--- src/rtl/pattern_scan_fsm_pkg.sv ---
// pattern_scan_pkg: shared state encoding and sizing helper for the pattern scanner
package pattern_scan_pkg;

  typedef enum logic [2:0] {
    S_IDLE = 3'd0,
    S_SCAN = 3'd1,
    S_HIT  = 3'd2,
    S_MISS = 3'd3,
    S_LOCK = 3'd4,
    S_ISO  = 3'd5
  } state_t;

  function automatic int idx_w(input int w);
    return (w > 1) ? $clog2(w) : 1;
  endfunction

endpackage

--- src/rtl/pattern_scan_fsm_sat_counter.sv ---
// sat_counter: counter that holds at all-ones, with clear taking priority over increment
module sat_counter #(
  parameter int W = 8
) (
  input  logic         clk,
  input  logic         rst_n,
  input  logic         inc,
  input  logic         clr,
  output logic [W-1:0] count
);

  // clear wins; increment stops at all-ones
  always_ff @(posedge clk or negedge rst_n)
    if (!rst_n) count <= '0;
    else count <= clr ? '0 : (inc && !(&count)) ? count + W'(1) : count;

endmodule

--- src/rtl/pattern_scan_fsm.sv ---
// pattern_scan_fsm: bit-serial masked pattern matcher with lock-out prefix, isolation and hit counter
module pattern_scan_fsm
  import pattern_scan_pkg::*;
#(
  parameter int DATA_W = 12,
  parameter int LOCK_W = 4,
  parameter int CNT_W  = 8
) (
  input  logic              clk,
  input  logic              rst_n,
  input  logic              in_valid,
  output logic              in_ready,
  input  logic [DATA_W-1:0] in_data,
  input  logic [DATA_W-1:0] cfg_pattern,
  input  logic [DATA_W-1:0] cfg_mask,
  input  logic [LOCK_W-1:0] cfg_lock_pattern,
  input  logic              cfg_lock_en,
  input  logic              unlock,
  input  logic              iso_req,
  input  logic              cnt_clr,
  output logic              detected,
  output logic              miss,
  output logic              locked,
  output logic              isolated,
  output logic [CNT_W-1:0]  hit_count
);

  localparam int IW = idx_w(DATA_W);

  state_t            state, state_n;
  logic [DATA_W-1:0] data_q, pat_q, mask_q, lock_full;
  logic [LOCK_W-1:0] lpat_q;
  logic [IW-1:0]     idx;
  logic              lock_en_q, mis_q, lock_ok_q, ready_q;
  logic              accept, last, in_lock, bit_mis, lock_mis, mis_n, lock_ok_n;

  assign lock_full = DATA_W'(lpat_q) << (DATA_W - LOCK_W);
  assign in_lock   = idx >= IW'(DATA_W - LOCK_W);
  assign bit_mis   = (data_q[idx] ^ pat_q[idx]) & ~mask_q[idx];
  assign lock_mis  = in_lock & (data_q[idx] ^ lock_full[idx]);
  assign mis_n     = mis_q | bit_mis;
  assign lock_ok_n = lock_ok_q & ~lock_mis;
  assign last      = idx == '0;
  assign in_ready  = ready_q & (state == S_IDLE) & ~iso_req;
  assign accept    = in_valid & in_ready;

  // state register; ready_q keeps in_ready low until the first clock after reset release
  always_ff @(posedge clk or negedge rst_n)
    if (!rst_n) begin
      state   <= S_IDLE;
      ready_q <= 1'b0;
    end else begin
      state   <= state_n;
      ready_q <= 1'b1;
    end

  // next state: scan verdict uses the flags including the final bit-0 compare
  always_comb begin
    state_n = S_IDLE;
    case (state)
      S_IDLE:        state_n = iso_req ? S_ISO : accept ? S_SCAN : S_IDLE;
      S_SCAN:        state_n = iso_req ? S_ISO : !last ? S_SCAN :
                               (lock_en_q && lock_ok_n) ? S_LOCK : mis_n ? S_MISS : S_HIT;
      S_HIT, S_MISS: state_n = iso_req ? S_ISO : S_IDLE;
      S_LOCK:        state_n = unlock ? S_IDLE : S_LOCK;
      S_ISO:         state_n = iso_req ? S_ISO : S_IDLE;
      default:       state_n = S_IDLE;
    endcase
  end

  // Moore outputs decoded from the current state
  always_comb begin
    detected = state == S_HIT;
    miss     = state == S_MISS;
    locked   = state == S_LOCK;
    isolated = state == S_ISO;
  end

  // capture word and config on accept, then walk the index down accumulating sticky flags
  always_ff @(posedge clk or negedge rst_n)
    if (!rst_n) begin
      data_q    <= '0;
      pat_q     <= '0;
      mask_q    <= '0;
      lpat_q    <= '0;
      lock_en_q <= 1'b0;
      idx       <= '0;
      mis_q     <= 1'b0;
      lock_ok_q <= 1'b0;
    end else if (accept) begin
      data_q    <= in_data;
      pat_q     <= cfg_pattern;
      mask_q    <= cfg_mask;
      lpat_q    <= cfg_lock_pattern;
      lock_en_q <= cfg_lock_en;
      idx       <= IW'(DATA_W - 1);
      mis_q     <= 1'b0;
      lock_ok_q <= 1'b1;
    end else if (state == S_SCAN) begin
      idx       <= idx - IW'(1);
      mis_q     <= mis_n;
      lock_ok_q <= lock_ok_n;
    end

  sat_counter #(.W(CNT_W)) u_hits (
    .clk   (clk),
    .rst_n (rst_n),
    .inc   (state == S_HIT),
    .clr   (cnt_clr),
    .count (hit_count)
  );

endmodule

--- config.mk ---
export PLATFORM = asap7
export DESIGN_NAME = pattern_scan_fsm
export DESIGN_NICKNAME = d
export VERILOG_FILES = /design/src/rtl/pattern_scan_fsm_pkg.sv /design/src/rtl/pattern_scan_fsm_sat_counter.sv /design/src/rtl/pattern_scan_fsm.sv
export SDC_FILE = /design/constraint.sdc
export NUM_CORES = 1
export LEC_CHECK = 0
export BUFFER_PORTS_ARGS = -buffer_cell BUFx2_ASAP7_75t_R
export CORE_MARGIN = 2.5
export CORE_UTILIZATION = 60
export CORNER = WC
export DETAILED_ROUTE_END_ITERATION = 10
export GPL_TIMING_DRIVEN = 1
export PLACE_DENSITY = 0.85
export RECOVER_POWER = 25
export SLEW_MARGIN = 20
export SYNTH_ARGS = -nofsm -noshare
export SYNTH_HDL_FRONTEND = slang
export SYNTH_SLANG_ARGS = --single-unit
--- constraint.sdc ---
# times in ps, capacitances in fF
create_clock -name clk -period 1210 [get_ports clk]
set_clock_uncertainty 5 [all_clocks]
set_input_delay 242 -clock clk [delete_from_list [all_inputs] [get_ports clk]]
set_output_delay 242 -clock clk [all_outputs]
set_load 10 [all_outputs]
Word-level counts from Yosys, hierarchy flattened
Cells that the tools add are included.
- word-level logic and storage cells: 66
- output and inout port bits: 13
- flip-flop bits (word level): 59
- bits of input ports: 47
- reductions and logical operators: 9
- $lt $le $gt $ge: 2
- bitwise logic cells: 12
- multiplexer cells: 25
- add/sub/neg operators: 2
- equality and inequality tests: 5
- operators by type and width (cell ; number):
    3-bit two-way mux ; 6
    1-bit binary-select mux with 4-bit select ; 4
    8-bit two-way mux ; 2
    3-bit one-hot mux with 4 select lines ; 1
    1-bit two-way mux ; 10
    8-bit by 1-bit adder with 8-bit output, second input constant ; 1
    4-bit two-way mux ; 2
    8-bit AND reduction ; 1
    1-bit bitwise AND ; 6
    3-bit by 2-bit equality test with 1-bit output, second input constant ; 2
    3-bit equality test, second input constant ; 2
    4-bit by 5-bit < comparator with 1-bit output, second input constant ; 1
    4-bit >= comparator, second input constant ; 1
    4-bit zero test ; 1
    2-bit nonzero test ; 2
    4-bit by 1-bit subtractor with 4-bit output, second input constant ; 1
    3-bit by 1-bit equality test with 1-bit output, second input constant ; 1
    3-bit zero test ; 1
    1-bit inverter ; 3
    3-bit OR reduction ; 1
    1-bit logical AND ; 2
    1-bit bitwise XOR ; 2
    1-bit zero test ; 1
    1-bit OR ; 1

Longest topological paths before layout
Gate-level depths: netlist of run 1.
- depth after elaboration: 11
- gate-level depth with buffers: 8
- mapped depth without buffers: 6

Cells and area by module
A second synthesis of run 1 with hierarchy kept.
- cell total of the unflattened synthesis: 325
- area total of the unflattened synthesis: 46.379 µm²
- by module, submodules not included (module ; instances ; sequential area each (µm²) ; area an instance (µm²) ; cells each):
    pattern_scan_fsm ; 1 ; 19.333 ; 39.862 ; 281
    sat_counter ; 1 ; 3.033 ; 6.517 ; 44

Worst setup path after synthesis of run 1
No wires, ideal clock.
- path type: in2out
- start: in iso_req
- end: out in_ready
- slack: 559.0 ps
- required time: 963.0 ps
- arrival: 404.0 ps
- buffers on the path: 1
- stages: 3
- path through: INVx1 > AND3x1 > BUFx2
- longest elaborated chain between the ends: 2
- RTL lines (what ; line ; RTL):
    start, declared ; pattern_scan_fsm.sv:19 ; input logic iso_req,
    1-bit inverter ; pattern_scan_fsm.sv:44 ; assign in_ready = ready_q & (state == S_IDLE) & ~iso_req;
    1-bit bitwise AND ; pattern_scan_fsm.sv:44 ;
    end, declared ; pattern_scan_fsm.sv:12 ; output logic in_ready,
Every way passes these cells.

Final worst setup path of run 1
Same ends and word-level chain as after synthesis.

==> flow_metrics.env, run 1 <==
export IMPL_slew_violations=0
export IMPL_synth_distinct_cells=29
export IMPL_cts_setup_buffers=0
export IMPL_synth_area_um2=45.6
export IMPL_start_util_pct=63.1
export IMPL_grt_pass1_wl_um=1420
export IMPL_setup_viol=0
export IMPL_cts_tree="built"
export IMPL_final_cell_mix="72 x BUFx2, 60 x TIEHIx1, 59 x DFFASRHQNx1"
export IMPL_clkTransAtPathRegs_ps=45
export IMPL_clock_latency_ps=93
export IMPL_power_density_nw_per_um2=3910
export IMPL_seq_area_frac_synth_pct=49.0
export IMPL_htreeDepth=3
export IMPL_ctsHoldBuffers=0
export IMPL_ir_drop_mv=1.02
export IMPL_period_share_pct=61.7
export IMPL_drt_antenna_violating_nets=0
export IMPL_avgSynthCellArea_um2=0.148
export IMPL_hold_violations=0
export IMPL_drive_above_1_share_pct=31.5
export IMPL_numCtsBuffers=9
export IMPL_syn_instance_count=309
export IMPL_gr_total_overflow=0
export IMPL_arrival_ps=500
export IMPL_final_util_pct=75.6
export IMPL_wl_per_cell_um=1.88
export IMPL_synth_area_top_cells="DFFASRHQNx1 49%, AO21x1 8.6%, NOR2x1 5.6%"
export IMPL_nets=470
export IMPL_drt_total_wl_um=918
export IMPL_grt_pass1_vias=2868
export IMPL_p_leak_nw=483
export IMPL_crit_path_start_kind="input pin"
export IMPL_worst_pin_slew_ps=221
export IMPL_slew_headroom_pct=31.0
export IMPL_place_gp_congestion=0.555
export IMPL_rsz0062_at_grt="false"
export IMPL_drtPass1Iterations=4
export IMPL_drt_iter0_markers=99
export IMPL_die_h_um=13.7
export IMPL_synth_top_cell_area_share_pct=49.0
export IMPL_critPathMaxFanout=15
export IMPL_ys_ff_latch=59
export IMPL_ioPinCount=60
export IMPL_root_buffer="BUFx2"
export IMPL_cts_resized_gates=0
export IMPL_drcViolationCount=0
export IMPL_cp_data_required_time_ps=963
export IMPL_antenna_cells=0
export IMPL_io_buffers=59
export IMPL_design_core_area_um2=72.3
export IMPL_syn_to_final_growth_pct=19.8
export IMPL_setup_tns_ps=0
export IMPL_cap_violations=0
export IMPL_die_area_um2=188
export IMPL_period_minus_slack_ps=747
export IMPL_row_count=31
export IMPL_yosys_warnings=1
export IMPL_grt_usage_pct=5.80
export IMPL_grt_max_degree=34
export IMPL_vias_per_cell=6.68
export IMPL_crit_type="in -> out"
export IMPL_clock_path_buffers=2
export IMPL_layout_cells_most_common="BUFx2"
export IMPL_outcome="finished, final reports clean"
export IMPL_synth_top_area_cell="DFFASRHQNx1"
export IMPL_end_kind="output pin"
export IMPL_max_freq_mhz=1340
export IMPL_hold_path_class="reg -> reg"
export IMPL_chipWidth_um=13.7
export IMPL_dp_hpwl_um=692
export IMPL_numClockSinks=59
export IMPL_num_vias=3261
power by group:
| part | internal (mW) | switching [mW] | leakage, nW | total (mW) |
|---|---|---|---|---|
| logic | 0.0509 | 0.0456 | 319 | 0.0968 |
| clock network | 0.0182 | 0.0152 | 27.8 | 0.0335 |
| registers | 0.0685 | 0.0146 | 137 | 0.0833 |
| total | 0.138 | 0.0755 | 483 | 0.214 |
cell families after synthesis:
family          after synthesis  share of synthesized area (%)
other cells                   1                         0.0958
compound gates               93                           23.5
simple gates                104                           20.2
buf+inv                      50                           6.45
xor+xnor                      2                          0.703
flops                        59                           49.0
metrics by stage:
step	area [um^2]	total power, mW	setup WS, ps	hold slack [ps]	cells
floorplan	48.2	0.171	559	86.8	368
global placement	53.1	0.179	460	90.4	474
detailed placement	53.1	0.181	449	91.5	474
CTS	54.7	0.213	466	90.9	488
global route	54.7	0.221	452	94.2	488
finish	54.7	0.214	463	91.4	488
critical path: stages:
cell and delay (ps):
BUFx2 27, INVx1 25, AND3x1 109, BUFx2 92
synth_stat cells, drive strengths merged:
cell type / instances
OA211: 16
NAND2: 22
BUF: 19
AND3: 22
OA22: 1
AND4: 1
INV: 31
OR5: 1
AND2: 14
OR4: 6
AO21: 45
NOR2: 29
AO32: 2
AO221: 2
OA221: 2
OA21: 10
XNOR2: 2
AOI21: 1
DFFASRHQN: 59
OR2: 5
AO211: 6
AOI211: 5
OAI21: 2
OAI22: 1
TIEHI: 1
OR3: 4
sequential cells by signal, indices dropped and copies added, names as in the netlist:
name          count
lock_ok_q         1
mis_q             1
lpat_q            4
ready_q           1
data_q           12
idx               4
state             3
u_hits.count      8
mask_q           12
lock_en_q         1
pat_q            12
final cells by class:
class	instances	area, um^2
clock buffers	14	1.62
repair buffers	63	4.59
fillers	394	17.7
well taps	62	1.81
tie cells	60	2.62
multi-input cells	199	20.3
flip-flops and latches	59	22.4
inverters	31	1.37
per-layer routing:
layer | track usage [%] | up-vias | routed length, um
M3 | 11.0 | 233 | 436
M7 | 0 | - | 0
M1 | - | 1222 | -
M2 | 12.3 | 1754 | 325
M4 | 2.91 | 52 | 112
M5 | 2.14 | 0 | 43
M6 | 0 | 0 | 0
path summary, 6_finish.rpt:
check | slack, ps | cells past startpoint | startpoint | endpoint
hold reg to reg | 91 | 2 | lock_ok_q | lock_ok_q
min in group asynchronous | 165 | 1 | rst_n | mask_q[5]
setup reg to reg | 563 | 7 | state[2] | mask_q[0]
hold / removal | 91 | 2 | lock_ok_q | lock_ok_q
max in group asynchronous | 828 | 2 | rst_n | ready_q
setup / recovery | 463 | 4 | iso_req | in_ready
Power figures use the tool's default switching activity.
==> run 2: changes to the inputs <==
- CORE_UTILIZATION: 60 -> 57
- PLACE_DENSITY: 0.85 -> 0.82
- clock period: 1210 -> 700 ps (I/O delays scaled with it)
==> flow_metrics.env, run 2 (same netlist as run 1, synthesis figures left out) <==
export IMPL_hold_violations=0
export IMPL_grt_usage_pct=5.85
export IMPL_grt_pass1_wl_um=1490
export IMPL_regToRegSetupSlack_ps=151
export IMPL_io_buffers=59
export IMPL_numClockSinks=59
export IMPL_drcViolationCount=0
export IMPL_outcome="finished, final reports clean"
export IMPL_critPathMaxFanout=15
export IMPL_slew_violations=0
export IMPL_wl_per_cell_um=1.91
export IMPL_worst_path_buf_inv=1
export IMPL_row_count=32
export IMPL_end_kind="output pin"
export IMPL_placed_cells=477
export IMPL_numCtsBuffers=9
export IMPL_grt_max_degree=52
export IMPL_crit_type="reg -> out"
export IMPL_max_freq_mhz=1600
export IMPL_setup_tns_ps=0
export IMPL_cts_tree="built"
export IMPL_arrival_ps=479
export IMPL_place_gp_congestion=0.543
export IMPL_grt_pass1_vias=3061
export IMPL_final_util_pct=71.8
export IMPL_drt_total_wl_um=941
export IMPL_antenna_cells=0
export IMPL_register_area_um2=22.4
export IMPL_root_buffer="BUFx2"
export IMPL_htreeDepth=3
export IMPL_rsz0062_at_grt="false"
export IMPL_layout_cells_most_common="BUFx2"
export IMPL_design_core_area_um2=76.5
export IMPL_ioPinCount=60
export IMPL_ctsHoldBuffers=0
export IMPL_fillers=451
export IMPL_gr_total_overflow=0
export IMPL_slew_headroom_pct=21.7
export IMPL_hold_path_class="in -> reg"
export IMPL_start_util_pct=59.6
export IMPL_stdcell_count=492
export IMPL_ir_drop_mv=2.01
export IMPL_die_area_um2=195
export IMPL_worstPathCellList="NAND2x1, NOR2x1, AND3x1, BUFx2"
export IMPL_multi_input_area_um2=20.3
export IMPL_period_share_pct=89.1
export IMPL_die_h_um=13.9
export IMPL_syn_to_final_growth_pct=20.4
export IMPL_clock_path_buffers=2
export IMPL_vias_per_cell=6.58
export IMPL_setup_viol=0
export IMPL_cap_violations=0
export IMPL_slowest_stage="DFFASRHQNx1"
export IMPL_cp_data_required_time_ps=555
export IMPL_largestRegisters="data_q (12), mask_q (12), pat_q (12)"
export IMPL_num_vias=3239
export IMPL_period_minus_slack_ps=624
export IMPL_dp_slack_ps=156
export IMPL_critical_path_max_stage_delay_ps=121
export IMPL_clkTransAtPathRegs_ps=45
export IMPL_chipWidth_um=13.9
export IMPL_final_cell_mix="71 x BUFx2, 60 x TIEHIx1, 59 x DFFASRHQNx1"
export IMPL_nets=471
export IMPL_drive_above_1_share_pct=31.8
export IMPL_drt_iter0_markers=89
export IMPL_drt_antenna_violating_nets=0
export IMPL_cp_top_family="simple AND/OR/NAND/NOR gates"
export IMPL_cts_setup_buffers=0
export IMPL_clock_latency_ps=92
export IMPL_cts_resized_gates=0
export IMPL_crit_path_start_kind="flip-flop"
export IMPL_p_leak_nw=489
export IMPL_worst_pin_slew_ps=251
export IMPL_drtPass1Iterations=4
export IMPL_power_density_nw_per_um2=6760
export IMPL_dp_hpwl_um=695
export IMPL_setup_ws_ps=76.4
-- run 2: cell count changes in the layout (fill, tap and decap cells not counted), sizes merged --
| cell | delta |
|---|---|
| BUF | +2 |
-- run 2: final timing paths --
path                                start              end  cells past startpoint
worst max-delay path             state[2]         in_ready                      4
worst min-delay path              cnt_clr  u_hits.count[1]                      2
worst max register to register   state[2]        lock_en_q                      7
worst min register to register  lock_ok_q        lock_ok_q                      2
max in group asynchronous           rst_n        mask_q[2]                      2
min in group asynchronous           rst_n        mask_q[5]                      1
-- run 2: where the power goes --
| group | switching [mW] | internal, mW | leakage, nW | total, mW |
|---|---|---|---|---|
| logic | 0.0816 | 0.0881 | 323 | 0.170 |
| clock network | 0.0262 | 0.0334 | 29.2 | 0.0596 |
| registers | 0.0233 | 0.118 | 137 | 0.142 |
-- run 2: final cells by class --
type	count	area share, %
clock buffer	15	3.16
sequential	59	40.7
tie	60	4.77
inverter	31	2.49
timing repair buffer	64	8.59
multi-input combinational	199	36.9
tap	64	3.40
-- run 2: layer usage --
metal  wire length (um)  track usage [%]  part of all wire, %
M7                    0                0                    0
M4                  108             2.89                   11
M5                   55             2.52                  5.8
M6                    0                0                    0
M2                  330             11.9                   35
M3                  446             11.4                   47
-- run 2: through the flow --
stage | hold WS (ps) | area (um^2) | power [mW]
after floorplan | 86.8 | 48.2 | 0.295
after global placement | 90.9 | 53.2 | 0.310
after detailed placement | 91.4 | 53.2 | 0.312
after CTS | 53.2 | 55.0 | 0.371
after global routing | 49.7 | 55.0 | 0.385
final | 53.0 | 55.0 | 0.372
==> run 3: changes to the inputs <==
- CAP_MARGIN: not set -> 10
- CORE_UTILIZATION: 57 -> 58
- CTS_BUF_LIST: not set -> BUFx8_ASAP7_75t_R
- PLACE_DENSITY: 0.82 -> 0.83
==> flow_metrics.env, run 3 (same netlist as run 1, synthesis figures left out) <==
export IMPL_nets=473
export IMPL_cts_resized_gates=0
export IMPL_r2r_start="idx[0]"
export IMPL_cts_setup_buffers=0
export IMPL_num_vias=3239
export IMPL_ctsHoldBuffers=0
export IMPL_grt_usage_pct=6.01
export IMPL_dp_slack_ps=159
export IMPL_total_power_uw=386
export IMPL_design_core_area_um2=76.0
export IMPL_grt_max_degree=39
export IMPL_cts_tree="built"
export IMPL_numClockSinks=59
export IMPL_drt_total_wl_um=951
export IMPL_outcome="finished, final reports clean"
export IMPL_wl_per_cell_um=1.92
export IMPL_syn_to_final_growth_pct=21.9
export IMPL_numCtsBuffers=9
export IMPL_setup_viol=0
export IMPL_io_buffers=59
export IMPL_row_count=32
export IMPL_slew_headroom_pct=19.8
export IMPL_slew_violations=0
export IMPL_cp_top_family="simple AND/OR/NAND/NOR gates"
export IMPL_place_gp_congestion=0.570
export IMPL_vias_per_cell=6.54
export IMPL_critPathMaxFanout=10
export IMPL_hold_violations=0
export IMPL_rsz0062_at_grt="false"
export IMPL_start_util_pct=60.0
export IMPL_die_area_um2=192
export IMPL_crit_type="reg -> out"
export IMPL_gr_total_overflow=0
export IMPL_critPathLaunch="state[2]"
export IMPL_chipWidth_um=13.9
export IMPL_grt_pass1_vias=3047
export IMPL_antenna_cells=0
export IMPL_drt_antenna_violating_nets=0
export IMPL_final_util_pct=73.2
export IMPL_drcViolationCount=0
export IMPL_largestRegisters="data_q (12), mask_q (12), pat_q (12)"
export IMPL_htreeDepth=3
export IMPL_fillers=406
export IMPL_hp_start="cnt_clr"
export IMPL_clock_path_buffers=2
export IMPL_power_density_nw_per_um2=6950
export IMPL_slowest_stage="DFFASRHQNx1"
export IMPL_root_buffer="BUFx8"
export IMPL_arrival_ps=423
export IMPL_setup_ws_ps=132
export IMPL_clkTransAtPathRegs_ps=20
export IMPL_dp_hpwl_um=736
export IMPL_cap_violations=0
export IMPL_final_cell_mix="63 x BUFx2, 60 x TIEHIx1, 59 x DFFASRHQNx1"
export IMPL_die_h_um=13.9
export IMPL_worst_pin_slew_ps=257
export IMPL_critical_path_max_stage_delay_ps=113
export IMPL_period_minus_slack_ps=568
export IMPL_worst_path_buf_inv=1
export IMPL_layout_cells_most_common="BUFx2"
export IMPL_drive_above_1_share_pct=32.3
export IMPL_hold_path_class="in -> reg"
export IMPL_drtPass1Iterations=4
export IMPL_period_share_pct=81.2
export IMPL_ioPinCount=60
export IMPL_worstPathCellList="NAND2x1, NOR2x1, AND3x1, BUFx2"
export IMPL_max_freq_mhz=1760
export IMPL_p_leak_nw=505
export IMPL_grt_pass1_wl_um=1530
export IMPL_setup_tns_ps=0
export IMPL_clock_latency_ps=74
export IMPL_end_kind="output pin"
export IMPL_ir_drop_mv=2.10
export IMPL_cp_data_required_time_ps=555
export IMPL_drt_iter0_markers=79
export IMPL_crit_path_start_kind="flip-flop"
run 3: cell types whose count changed in the layout (fill, tap and decap cells not counted), sizes merged:
cell | previous run | this run
BUF | 79 | 77
INV | 31 | 36
run 3: stage by stage:
| step | hold slack, ps | instances | cell area [um^2] |
|---|---|---|---|
| 2_1_floorplan | 86.8 | 368 | 48.2 |
| 3_3_place_gp | 90.8 | 479 | 53.4 |
| 3_5_place_dp | 91.6 | 479 | 53.4 |
| 4_1_cts | 77.7 | 495 | 55.7 |
| 5_1_grt | 78.5 | 495 | 55.6 |
| 6_report | 78.8 | 495 | 55.6 |
run 3: metal layers:
layer | routed length [um] | GRT usage (%)
M2 | 333 | 12.2
M3 | 467 | 12.4
M4 | 108 | 2.60
M5 | 42 | 2.09
M6 | 0 | 0
M7 | 0 | 0
run 3: cell type report:
type | count | area, um^2 | share of cell area [%]
clock buffer | 11 | 1.92 | 3.46
clock inverter | 5 | 0.321 | 0.577
inverter | 31 | 1.37 | 2.46
multi-input combinational | 199 | 20.3 | 36.5
sequential | 59 | 22.4 | 40.2
tap | 64 | 1.87 | 3.35
tie | 60 | 2.62 | 4.72
timing repair buffer | 66 | 4.88 | 8.78
run 3: worst paths after layout:
path / depth (start not counted) / slack, ps / endpoint
max reg2reg: 7 / 146 / mis_q
min: 2 / 79 / u_hits.count[1]
min in group asynchronous: 1 / 109 / mask_q[4]
max in group asynchronous: 2 / 393 / data_q[4]
max: 4 / 132 / in_ready
min reg2reg: 2 / 94 / lock_ok_q
run 3: power breakdown:
| part | switching (mW) | internal [mW] | total [mW] |
|---|---|---|---|
| Clock | 0.0291 | 0.0432 | 0.0723 |
| Sequential | 0.0267 | 0.119 | 0.146 |
| Combinational | 0.0794 | 0.0883 | 0.168 |
